===== config.mk =====
export PLATFORM = ihp-sg13g2
export DESIGN_NAME = pcw_boot_dl_ctrl
export DESIGN_NICKNAME = d
export VERILOG_FILES = /design/src/rtl/pcw_loader_pkg.sv /design/src/rtl/pcw_ce_tick.sv /design/src/rtl/pcw_boot_dl_ctrl.sv
export SDC_FILE = /design/constraint.sdc
export NUM_CORES = 1
export LEC_CHECK = 0
export ABC_AREA = 1
export ABC_CLOCK_PERIOD_IN_PS = 3200
export BUFFER_PORTS_ARGS = -buffer_cell sg13g2_buf_4
export CAP_MARGIN = 20
export CORE_ASPECT_RATIO = 0.5
export CORE_MARGIN = 20
export CORE_UTILIZATION = 45
export CTS_CLUSTER_SIZE = 5
export DETAILED_ROUTE_END_ITERATION = 8
export PLACE_DENSITY = 0.72
export SYNTH_ARGS = -nofsm -noshare
export SYNTH_HDL_FRONTEND = slang
export SYNTH_SLANG_ARGS = --single-unit

===== constraint.sdc =====
create_clock -name clk_sys -period 3.2 [get_ports clk_sys]
set_clock_uncertainty 0.1 [all_clocks]
set_input_delay 0.48 -clock clk_sys [delete_from_list [all_inputs] [get_ports clk_sys]]
set_output_delay 0.48 -clock clk_sys [all_outputs]
set_load 0.05 [all_outputs]

===== src/rtl/pcw_loader_pkg.sv =====
// Shared types and defaults for the PCW boot-ROM download controller.
package pcw_loader_pkg;

    typedef enum logic [2:0] {
        StResetIdle,
        StBoot,
        StWrite,
        StExec,
        StDone,
        StExt
    } loader_state_e;

    localparam int unsigned RomLenDefault   = 276;
    localparam logic [15:0] ExecAddrDefault = 16'h0000;

endpackage


===== src/rtl/pcw_ce_tick.sv =====
// Modulo-CE_DIV pacing counter with synchronous restart; tick marks the last count.
module pcw_ce_tick #(
    parameter int unsigned CE_DIV = 16
) (
    input  logic clk_i,
    input  logic rst_i,
    input  logic restart_i,
    output logic tick_o
);

    localparam int unsigned CntW = $clog2(CE_DIV);
    localparam logic [CntW-1:0] CntLast = CntW'(CE_DIV - 1);

    logic [CntW-1:0] cnt_q, cnt_d;

    // Next count: restart wins, otherwise wrap at CE_DIV-1.
    always_comb begin
        cnt_d = cnt_q + 1'b1;
        if (restart_i) begin
            cnt_d = '0;
        end else if (cnt_q == CntLast) begin
            cnt_d = '0;
        end
    end

    // Counter register.
    always_ff @(posedge clk_i or posedge rst_i) begin
        if (rst_i) begin
            cnt_q <= '0;
        end else begin
            cnt_q <= cnt_d;
        end
    end

    assign tick_o = (cnt_q == CntLast);

endmodule


===== src/rtl/pcw_boot_dl_ctrl.sv =====
// Boot-ROM copy sequencer into the PCW core download port, then host download pass-through.
module pcw_boot_dl_ctrl
    import pcw_loader_pkg::*;
#(
    parameter int unsigned ROM_LEN   = RomLenDefault,
    parameter int unsigned CE_DIV    = 16,
    parameter logic [15:0] EXEC_ADDR = ExecAddrDefault
) (
    input  logic        clk_sys,
    input  logic        reset,
    output logic [15:0] rom_addr,
    input  logic [7:0]  rom_data,
    output logic        dn_go,
    output logic        dn_wr,
    output logic [15:0] dn_addr,
    output logic [7:0]  dn_data,
    input  logic        dn_wait,
    output logic        execute_enable,
    output logic [15:0] execute_addr,
    input  logic        ext_go,
    input  logic        ext_wr,
    input  logic [15:0] ext_addr,
    input  logic [7:0]  ext_data,
    input  logic        boot_req,
    output logic        busy
);

    localparam logic [15:0] LastIdx = 16'(ROM_LEN - 1);

    loader_state_e state_q, state_d;
    logic [15:0]   idx_q, idx_d;
    logic          go_q, go_d;
    logic          wr_q, wr_d;
    logic [15:0]   addr_q, addr_d;
    logic [7:0]    data_q, data_d;
    logic          exec_q, exec_d;
    logic          busy_q, busy_d;
    logic          restart;
    logic          tick;

    pcw_ce_tick #(
        .CE_DIV (CE_DIV)
    ) u_ce_tick (
        .clk_i     (clk_sys),
        .rst_i     (reset),
        .restart_i (restart),
        .tick_o    (tick)
    );

    // Next-state and download-port register updates.
    always_comb begin
        state_d = state_q;
        idx_d   = idx_q;
        go_d    = go_q;
        wr_d    = wr_q;
        addr_d  = addr_q;
        data_d  = data_q;
        restart = 1'b0;
        case (state_q)
            StResetIdle: begin
                state_d = StBoot;
                go_d    = 1'b1;
                wr_d    = 1'b0;
                idx_d   = '0;
                addr_d  = '0;
                restart = 1'b1;
            end
            StBoot: begin
                addr_d = idx_q;
                // A full tick period has elapsed since rom_addr changed, so rom_data is valid.
                if (tick) begin
                    data_d  = rom_data;
                    wr_d    = 1'b1;
                    state_d = StWrite;
                end
            end
            StWrite: begin
                if (tick && !dn_wait) begin
                    wr_d = 1'b0;
                    if (idx_q == LastIdx) begin
                        state_d = StExec;
                    end else begin
                        idx_d   = idx_q + 16'd1;
                        addr_d  = idx_q + 16'd1;
                        state_d = StBoot;
                    end
                end
            end
            StExec: begin
                go_d    = 1'b0;
                state_d = StDone;
            end
            StDone: begin
                if (boot_req) begin
                    state_d = StBoot;
                    go_d    = 1'b1;
                    wr_d    = 1'b0;
                    idx_d   = '0;
                    addr_d  = '0;
                    // Realign pacing so the first ROM read gets a full period before its tick.
                    restart = 1'b1;
                end else if (ext_go) begin
                    state_d = StExt;
                    go_d    = ext_go;
                    wr_d    = ext_wr;
                    addr_d  = ext_addr;
                    data_d  = ext_data;
                end
            end
            StExt: begin
                go_d   = ext_go;
                wr_d   = ext_wr;
                addr_d = ext_addr;
                data_d = ext_data;
                if (!ext_go) begin
                    state_d = StDone;
                    go_d    = 1'b0;
                    wr_d    = 1'b0;
                end
            end
            default: begin
                state_d = StResetIdle;
            end
        endcase
    end

    // Status flags track the upcoming state so they line up with state_q.
    always_comb begin
        exec_d = (state_d == StExec);
        busy_d = (state_d != StDone);
    end

    // State and output registers.
    always_ff @(posedge clk_sys or posedge reset) begin
        if (reset) begin
            state_q <= StResetIdle;
            idx_q   <= '0;
            go_q    <= 1'b0;
            wr_q    <= 1'b0;
            addr_q  <= '0;
            data_q  <= '0;
            exec_q  <= 1'b0;
            busy_q  <= 1'b0;
        end else begin
            state_q <= state_d;
            idx_q   <= idx_d;
            go_q    <= go_d;
            wr_q    <= wr_d;
            addr_q  <= addr_d;
            data_q  <= data_d;
            exec_q  <= exec_d;
            busy_q  <= busy_d;
        end
    end

    assign rom_addr       = idx_q;
    assign dn_go          = go_q;
    assign dn_wr          = wr_q;
    assign dn_addr        = addr_q;
    assign dn_data        = data_q;
    assign execute_enable = exec_q;
    assign execute_addr   = EXEC_ADDR;
    assign busy           = busy_q;

endmodule

==> impl_metrics.toml, run 1 <==
[worst_setup_path]
cp_max_fo = 8
rr_startpoint = "state_q[0]$_DFF_PP0_"
worst-r2r-setup-slack_ns = 1.17
path_cells = "inv_1, nand2_1, nor2_1, inv_1, nor3_1, and2_1, nor2_2, inv_2, buf_1, buf_1, a221oi_1, a22oi_1"
crit_arrival_ns = 1.97
r2r_cells = 12
cp.depth = 12
r2r-end = "dn_addr[11]$_DFFE_PP0P_"
critPathKind = "reg2reg"
worstSetupEndpointType = "register"
crit_family = "buffers and inverters"
startpoint_type = "register"
max_stage_delay_ns = 0.23
crit_required_ns = 3.14
path_buf_inv = 5
cp_slowest_cell = "nor2_1"

[cells_and_area]
layout_commonest_cell = "buf_4"
nFillCells = 531
multi_input_area_sq_um = 1920
finalNetCount = 472
final_cell_mix = "buf_4 (81), dfrbpq_1 (51), inv_1 (49)"
diodes = 0
seqCellArea_sq_um = 2500
drive_above_1_share = 0.233
utilization = 0.636
area_growth_pct = 30.6

[synthesis]
yosysUniqueCellTypes = 28
avgSynthCellArea_sq_um = 14.8
ys_warn_count = 1
synth_area_sq_um = 4870
yosysSeqAreaShare = 0.513
netlist_instances = 330
ys_ff_latch = 51

[routing]
wl_microns = 10800
ant_nets = 0
firstDrtPassIters = 4
first_iter_violations = 124
wl_per_cell_microns = 24.8
drc = 0
vias = 2467
vias_per_cell = 5.65

[clock_network]
clockBufferDepth = 2
postCtsSetupRepairBufs = 0
numCtsBuffers = 9
path_clk_slew_ns = 0.03
clk_latency_ns = 0.17
tritoncts = "done"
cts_resized = 0
cts-root-buf = "buf_8"
cts.htree.levels = 3
cts_num_sinks = 51
hold_buffers = 0

[run_status]
outcome = "completed"

[hold_path]
worstHoldPathType = "reg2reg"
min_to = "u_ce_tick.cnt_q[0]$_DFF_PP0_"
hold_start = "u_ce_tick.cnt_q[0]$_DFF_PP0_"
holdPathStages = 1

[timing]
rsz0062_at_grt = "no"
finalSetupViolations = 0
post-route-min-period_ns = 2.03
drv_slew = 0
hold_viol = 0
setup_tns_ns = 0
slew_headroom = 0.882
tightest_slew_ns = 0.297
max_freq_mhz = 493
timing.final.crit_share = 0.634
drv_fanout = 0

[floorplan]
die_height_microns = 114
coreArea_sq_um = 9990
rows = 18
nWellTaps = 0
pin_count = 98
dieArea_sq_um = 21200
die_width_microns = 187
start_util = 0.487

[global_routing]
grt_pass1_vias = 2596
gr-total-overflow = 0
grt_pass1_wl_microns = 16900
grt_max_degree = 9
grt_usage = 0.0695
antenna_found_initial = 0

[pwr]
ir_worst_vdd_v = 0.00483
finalPower_w = 0.00306
leakage_nw = 265
powerDensity_nw_per_um2 = 480

[place]
port-buffer-count = 81
gp_congestion = 0.584
dp_hpwl_microns = 8990

[run]
max_cap_viol_count = 0
worst register-to-register path, stage by stage, from the launching register on:
cell and delay (ns):
dfrbpq_1 0.22, inv_1 0.08, nand2_1 0.07, nor2_1 0.23
inv_1 0.23, nor3_1 0.14, and2_1 0.14, nor2_2 0.09
inv_2 0.08, buf_1 0.15, buf_1 0.20, a221oi_1 0.08
a22oi_1 0.09
cell type report:
type                            count  share of cell area
Clock buffer                        9              0.0334
Clock inverter                      5             0.00428
Inverter                           45              0.0388
Multi-Input combinational cell    207               0.301
Sequential cell                    51               0.393
Tie cell                           16              0.0183
Timing Repair Buffer              104               0.211
registers in the layout, indices dropped and copies added, names as in the netlist:
| register | cells |
|---|---|
| dn_go | 1 |
| rom_addr | 16 |
| dn_wr | 1 |
| state_q | 3 |
| execute_enable | 1 |
| dn_data | 8 |
| busy | 1 |
| dn_addr | 16 |
| u_ce_tick.cnt_q | 4 |
stage by stage:
stage / area [sq um] / hold slack [ns] / setup slack (ns) / std cells
floorplan: 4980 / 0.146 / 1.48 / 345
global placement: 6120 / 0.157 / 1.31 / 423
detailed placement: 6120 / 0.169 / 1.18 / 423
CTS: 6360 / 0.178 / 1.17 / 437
global route: 6360 / 0.192 / 0.941 / 437
finish: 6360 / 0.171 / 1.17 / 437
worst max path at each step:
| stage | slack [ns] | end | startpoint |
|---|---|---|---|
| global route | 0.94 | dn_addr[9]$_DFFE_PP0P_ | state_q[0]$_DFF_PP0_ |
| CTS | 1.17 | dn_addr[11]$_DFFE_PP0P_ | state_q[0]$_DFF_PP0_ |
| detailed placement | 1.18 | dn_addr[9]$_DFFE_PP0P_ | state_q[0]$_DFF_PP0_ |
| finish | 1.17 | dn_addr[11]$_DFFE_PP0P_ | state_q[0]$_DFF_PP0_ |
| floorplan | 1.48 | dn_addr[15]$_DFFE_PP0P_ | rom_addr[0]$_DFFE_PP0P_ |
| global placement | 1.31 | dn_addr[12]$_DFFE_PP0P_ | state_q[0]$_DFF_PP0_ |
power breakdown:
group | total (W) | internal (W) | switching (W)
sequential | 0.00139 | 0.00125 | 0.000141
clock | 0.000367 | 0.000212 | 0.000155
combinational | 0.00130 | 0.000474 | 0.000822
cell usage after synthesis:
master    instances  area share
and3_1            1      0.0026
nor2b_1           2      0.0037
buf_4             1      0.0030
buf_1            22       0.033
inv_1            44       0.049
nand2b_1         12       0.022
a21oi_1          38       0.071
and2_1            1      0.0019
nand4_1           6       0.013
nor3_2            3       0.010
mux2_2            1      0.0041
nor2_2            2      0.0045
nand2_1          28       0.042
nor4_1            1      0.0022
a22oi_1          12       0.027
tielo             1      0.0015
nand3_1          14       0.026
nor2_1           46       0.069
inv_2             1      0.0015
a221oi_1         12       0.036
nand2b_2          1      0.0030
a21o_1            3      0.0078
dfrbpq_1         51        0.51
buf_2             3      0.0056
nand2_2           4      0.0089
o21ai_1          12       0.022
mux2_1            1      0.0037
nor3_1            7       0.013
layer usage:
| metal | wire length [microns] | track usage | up-vias |
|---|---|---|---|
| Metal1 | - | - | 1328 |
| Metal2 | 5750 | 0.176 | 1096 |
| Metal3 | 4880 | 0.110 | 43 |
| Metal4 | 187 | 0 | 0 |
| Metal5 | 0 | 0 | - |
kinds of logic (layout without fill, tap and decap cells):
group	after synthesis	count (layout)	synth area share
AOI/OAI and AO/OA	77	77	0.163
buffers and inverters	71	163	0.0920
other	1	16	0.00149
DFF	51	51	0.513
and+or+nand+nor	128	128	0.222
muxes	2	2	0.00782
(Power assumes the default switching activity.)
==> run 2, diff against run 1 <==
Settings changed: ABC_CLOCK_PERIOD_IN_PS 3200 to 1800, PLACE_DENSITY 0.72 to 0.75.
Clock period 3.2 ns to 1.8 ns, I/O delays scaled along.
==> run 2 against run 1 <==
  * Sequential share of layout area is 0.42 points lower
  * Global-route usage is 0.12 points higher
  * Total power is 78% higher
  * Critical endpoint is now dn_addr[15]$_DFFE_PP0P_
  * Cell count rose by 1.6%
  * Largest power group unchanged
  * Via count increased by 2.8%
==> impl_metrics.toml, run 2 (synthesis results as in run 1) <==
[run_status]
outcome = "completed"

[worst_setup_path]
worstSetupEndpointType = "register"
r2r-end = "dn_addr[15]$_DFFE_PP0P_"
rr_startpoint = "rom_addr[0]$_DFFE_PP0P_"
critPathKind = "reg2reg"
crit_required_ns = 1.75
startpoint_type = "register"
path_cells = "nand2_2, nor3_2, nand4_1, nor3_2, nand4_1, buf_4, nor3_2, nand2_2, nand2_2, nand3_1, a21oi_1"
cp_slowest_cell = "dfrbpq_1"
path_buf_inv = 1
max_stage_delay_ns = 0.24
crit_family = "simple AND/OR/NAND/NOR gates"
worst-r2r-setup-slack_ns = 0.19
r2r_cells = 11
cp_max_fo = 6
crit_arrival_ns = 1.56

[routing]
vias = 2537
wl_per_cell_microns = 24.5
dr_wl_metal3_microns = 4910
first_iter_violations = 105
route.layer.metal2.wl_microns = 5920
wl_microns = 10900
ant_nets = 0
drc = 0
firstDrtPassIters = 4
dr_wl_metal4_microns = 44
vias_per_cell = 5.71

[cells_and_area]
utilization = 0.643
layout_commonest_cell = "buf_4"
area_growth_pct = 32.0
multi_input_area_sq_um = 1920
drive_above_1_share = 0.245
diodes = 0
nFillCells = 525
final_cell_mix = "buf_4 (82), dfrbpq_1 (51), inv_1 (49)"
seqCellArea_sq_um = 2500
finalNetCount = 479
final_area_sq_um = 6430

[floorplan]
nWellTaps = 0
die_height_microns = 114
coreArea_sq_um = 9990
pin_count = 98
dieArea_sq_um = 21200
start_util = 0.487
die_width_microns = 187
rows = 18

[place]
dp_hpwl_microns = 8940
port-buffer-count = 81
gp_congestion = 0.585
place_area_sq_um = 6170

[global_routing]
gr-total-overflow = 0
grt_max_degree = 9
grt_pass1_wl_microns = 17400
grt_pass1_vias = 2787
grt_usage = 0.0707
antenna_found_initial = 0

[pwr]
switching_share = 0.365
combPwrFrac = 0.427
finalPower_w = 0.00545
power_frac_clock = 0.120
intPower_w = 0.00346
powerDensity_nw_per_um2 = 848
leakage_nw = 263
power.share.sequential = 0.454
switching_power_w = 0.00199
ir_worst_vdd_v = 0.00711

[hold_path]
min_to = "u_ce_tick.cnt_q[0]$_DFF_PP0_"
holdPathStages = 1
worstHoldPathType = "reg2reg"
hold_start = "u_ce_tick.cnt_q[0]$_DFF_PP0_"

[clock_network]
cts.htree.levels = 3
clk_latency_ns = 0.17
tritoncts = "done"
cts-root-buf = "buf_8"
path_clk_slew_ns = 0.03
hold_buffers = 0
numCtsBuffers = 9
cts_num_sinks = 51
clockBufferDepth = 2

[timing]
drv_slew = 0
hold_viol = 0
fin_hold_ws_ns = 0.167
tightest_slew_ns = 0.375
drv_fanout = 0
rsz0062_at_grt = "no"
timing.final.crit_share = 0.897
finalSetupViolations = 0
post-route-min-period_ns = 1.61
slew_headroom = 0.850
max_freq_mhz = 620
setup_tns_ns = 0

[run]
max_cap_viol_count = 0
## run 2: cell types whose count changed in the layout (fill, tap and decap cells not counted), sizes merged
cell,before,now
buf,113,120
## run 2: worst max path at each step
stage / from / cells after the start / endpoint / slack (ns)
finish: rom_addr[0]$_DFFE_PP0P_ / 11 / dn_addr[15]$_DFFE_PP0P_ / 0.19
global route: u_ce_tick.cnt_q[0]$_DFF_PP0_ / 15 / rom_addr[9]$_DFFE_PP0P_ / 0.009
CTS: rom_addr[0]$_DFFE_PP0P_ / 10 / dn_addr[15]$_DFFE_PP0P_ / 0.14
detailed placement: rom_addr[0]$_DFFE_PP0P_ / 10 / rom_addr[14]$_DFFE_PP0P_ / 0.16
global placement: rom_addr[0]$_DFFE_PP0P_ / 10 / dn_addr[14]$_DFFE_PP0P_ / 0.22
floorplan: rom_addr[0]$_DFFE_PP0P_ / 10 / dn_addr[15]$_DFFE_PP0P_ / 0.08
## run 2: final cells by class
class | instances | area share
clock inverters | 5 | 0.00423
multi-input cells | 207 | 0.298
repair buffers | 111 | 0.220
inverters | 45 | 0.0384
flip-flops and latches | 51 | 0.389
tie cells | 16 | 0.0181
clock buffers | 9 | 0.0330
## run 2: power by group through the flow
stage	Clock, W	Sequential [W]	Combinational [W]
final	0.000653	0.00247	0.00233
after global routing	0.000702	0.00252	0.00253
after CTS	0.000666	0.00248	0.00234
after detailed placement	0	0.00249	0.00233
after global placement	0	0.00247	0.00229
after floorplan	0	0.00309	0.000870
## run 2: stage by stage
stage | std cells | worst slack [ns]
floorplan | 345 | 0.0830
global placement | 429 | 0.218
detailed placement | 429 | 0.160
CTS | 443 | 0.141
global route | 444 | 0.00907
finish | 444 | 0.186
## run 2: layer usage
layer,global-route usage,share of wire,vias to the layer above
Metal3,0.117,0.45,14
Metal4,0,0.0040,0
Metal5,0,0,-
Metal2,0.172,0.54,1173
Metal1,-,-,1350
## run 2: repair_timing
action                                  CTS  global route
endpoints found under the hold margin     0             0
endpoints found under the setup margin    0            11
resized for setup                         0             2
setup buffers                             0             1
==> run 3, diff against run 2 <==
Settings changed: ABC_CLOCK_PERIOD_IN_PS 1800 to 1450.
Clock period 1.8 ns to 1.45 ns, I/O delays scaled along.
==> run 3 against run 2 <==
  * Wire length increased by 11%
  * Combinational power grew 40%
  * Worst setup slack worse by 0.25 ns
  * Worst hold slack got worse by 0.011 ns
  * Global-route usage increased by 0.66 points
  * Cell count is 11% higher
  * Total power is 31% higher
  * Critical path depth did not move
  * Non-clock buffer count is 45 higher
  * Via count rose by 9.0%
  * The run now ends with setup timing unresolved
==> impl_metrics.toml, run 3 (synthesis results as in run 1) <==
[routing]
wl_microns = 12100
vias = 2765
vias_per_cell = 5.63
firstDrtPassIters = 4
ant_nets = 0
drc = 0
first_iter_violations = 141
wl_per_cell_microns = 24.6

[worst_setup_path]
path_buf_inv = 1
max_stage_delay_ns = 0.19
r2r-end = "dn_addr[14]$_DFFE_PP0P_"
startpoint_type = "register"
crit_arrival_ns = 1.46
crit_required_ns = 1.39
crit_family = "simple AND/OR/NAND/NOR gates"
critPathKind = "reg2reg"
cp_slowest_cell = "dfrbpq_2"
rr_startpoint = "rom_addr[1]$_DFFE_PP0P_"
worst-r2r-setup-slack_ns = -0.06
r2r_cells = 11
path_cells = "nand2_2, nor3_2, nand4_1, nor3_2, nand4_1, buf_2, nor2_2, nand2_2, nand2b_2, nand3_1, a22oi_1"
worstSetupEndpointType = "register"
cp_max_fo = 3

[floorplan]
die_width_microns = 187
start_util = 0.487
dieArea_sq_um = 21200
pin_count = 98
die_height_microns = 114
rows = 18
coreArea_sq_um = 9990
nWellTaps = 0

[hold_path]
holdPathStages = 3
hold_start = "ext_addr[2]"
min_to = "dn_addr[2]$_DFFE_PP0P_"
worstHoldPathType = "in2reg"

[global_routing]
grt_pass1_vias = 2800
antenna_found_initial = 0
grt_max_degree = 9
grt_pass1_wl_microns = 18400
grt_usage = 0.0773
gr-total-overflow = 0

[timing]
max_freq_mhz = 660
timing.final.crit_share = 1.04
drv_slew = 0
finalSetupViolations = 10
tightest_slew_ns = 0.241
drv_fanout = 0
post-route-min-period_ns = 1.51
fin_hold_ws_ns = 0.156
setup_ws_ns = -0.0649
hold_viol = 0
rsz0062_at_grt = "yes"
slew_headroom = 0.904

[clock_network]
path_clk_slew_ns = 0.03
cts-root-buf = "buf_8"
cts.htree.levels = 3
clockBufferDepth = 2
numCtsBuffers = 9
tritoncts = "done"
clk_latency_ns = 0.17
cts_num_sinks = 51
hold_buffers = 0

[place]
gp_congestion = 0.585
place_area_sq_um = 6500
dp_hpwl_microns = 9540
port-buffer-count = 81
place_inst = 455

[run_status]
outcome = "finished with violations"
violations = "setup timing"

[pwr]
ir_worst_vdd_v = 0.0114
leakage_nw = 243
powerDensity_nw_per_um2 = 1020

[cells_and_area]
fin_cells = 491
finalNetCount = 524
area_growth_pct = 44.8
final_cell_mix = "buf_4 (82), buf_1 (60), inv_1 (44)"
drive_above_1_share = 0.310
layout_commonest_cell = "buf_4"
diodes = 0
final_area_sq_um = 7050

[run]
max_cap_viol_count = 0
run 3: cell count changes in the layout (fill, tap and decap cells not counted), sizes merged:
cell / change
buf: +47
run 3: stage by stage:
step | setup TNS, ns | util | total power [W] | setup slack [ns]
2_1_floorplan | -0.942 | - | 0.00492 | -0.156
3_3_place_gp | -0.00451 | 0.650 | 0.00610 | -0.00451
3_5_place_dp | -0.425 | 0.650 | 0.00620 | -0.0429
4_1_cts | -0.000395 | 0.683 | 0.00707 | -0.000395
5_1_grt | -2.17 | 0.706 | 0.00755 | -0.204
6_report | -0.382 | 0.706 | 0.00716 | -0.0649
run 3: routing by layer:
metal / vias to the layer above / GRT usage / wire (microns)
Metal5: - / 0 / 59
Metal2: 1241 / 0.196 / 6410
Metal4: 8 / 0 / 411
Metal3: 81 / 0.122 / 5200
Metal1: 1435 / - / -
run 3: worst max-delay path by stage:
stage	start	slack, ns	cells after the start	to
after floorplan	rom_addr[0]$_DFFE_PP0P_	-0.16	10	dn_addr[15]$_DFFE_PP0P_
after global placement	u_ce_tick.cnt_q[0]$_DFF_PP0_	-0.005	13	rom_addr[1]$_DFFE_PP0P_
after detailed placement	rom_addr[2]$_DFFE_PP0P_	-0.04	10	dn_addr[14]$_DFFE_PP0P_
after CTS	rom_addr[1]$_DFFE_PP0P_	-0.0004	11	dn_addr[14]$_DFFE_PP0P_
after global routing	rom_addr[1]$_DFFE_PP0P_	-0.20	11	dn_addr[14]$_DFFE_PP0P_
final	rom_addr[1]$_DFFE_PP0P_	-0.06	11	dn_addr[14]$_DFFE_PP0P_
run 3: area by class of cell:
type | count | area (sq um)
multi-input cells | 207 | 2000
clock buffers | 11 | 227
tie cells | 16 | 116
fillers | 463 | 2940
flip-flops and latches | 51 | 2520
clock inverters | 5 | 27.2
repair buffers | 156 | 1910
inverters | 45 | 259
run 3: what timing repair did:
action	4_1_cts	5_1_grt
pin swaps	2	10
setup endpoints to repair	26	32
setup buffers	8	15
resized for setup	5	29
run 3: worst min-delay path, stage by stage:
cell and delay [ns]:
buf_4 0.06, a21oi_1 0.06, a21oi_1 0.06
run 3: report_power, final:
part           internal (W)  switching (W)  total [W]
Sequential          0.00278       0.000274    0.00306
Clock              0.000483       0.000348   0.000831
Combinational       0.00130        0.00198    0.00327
Total               0.00456        0.00260    0.00716
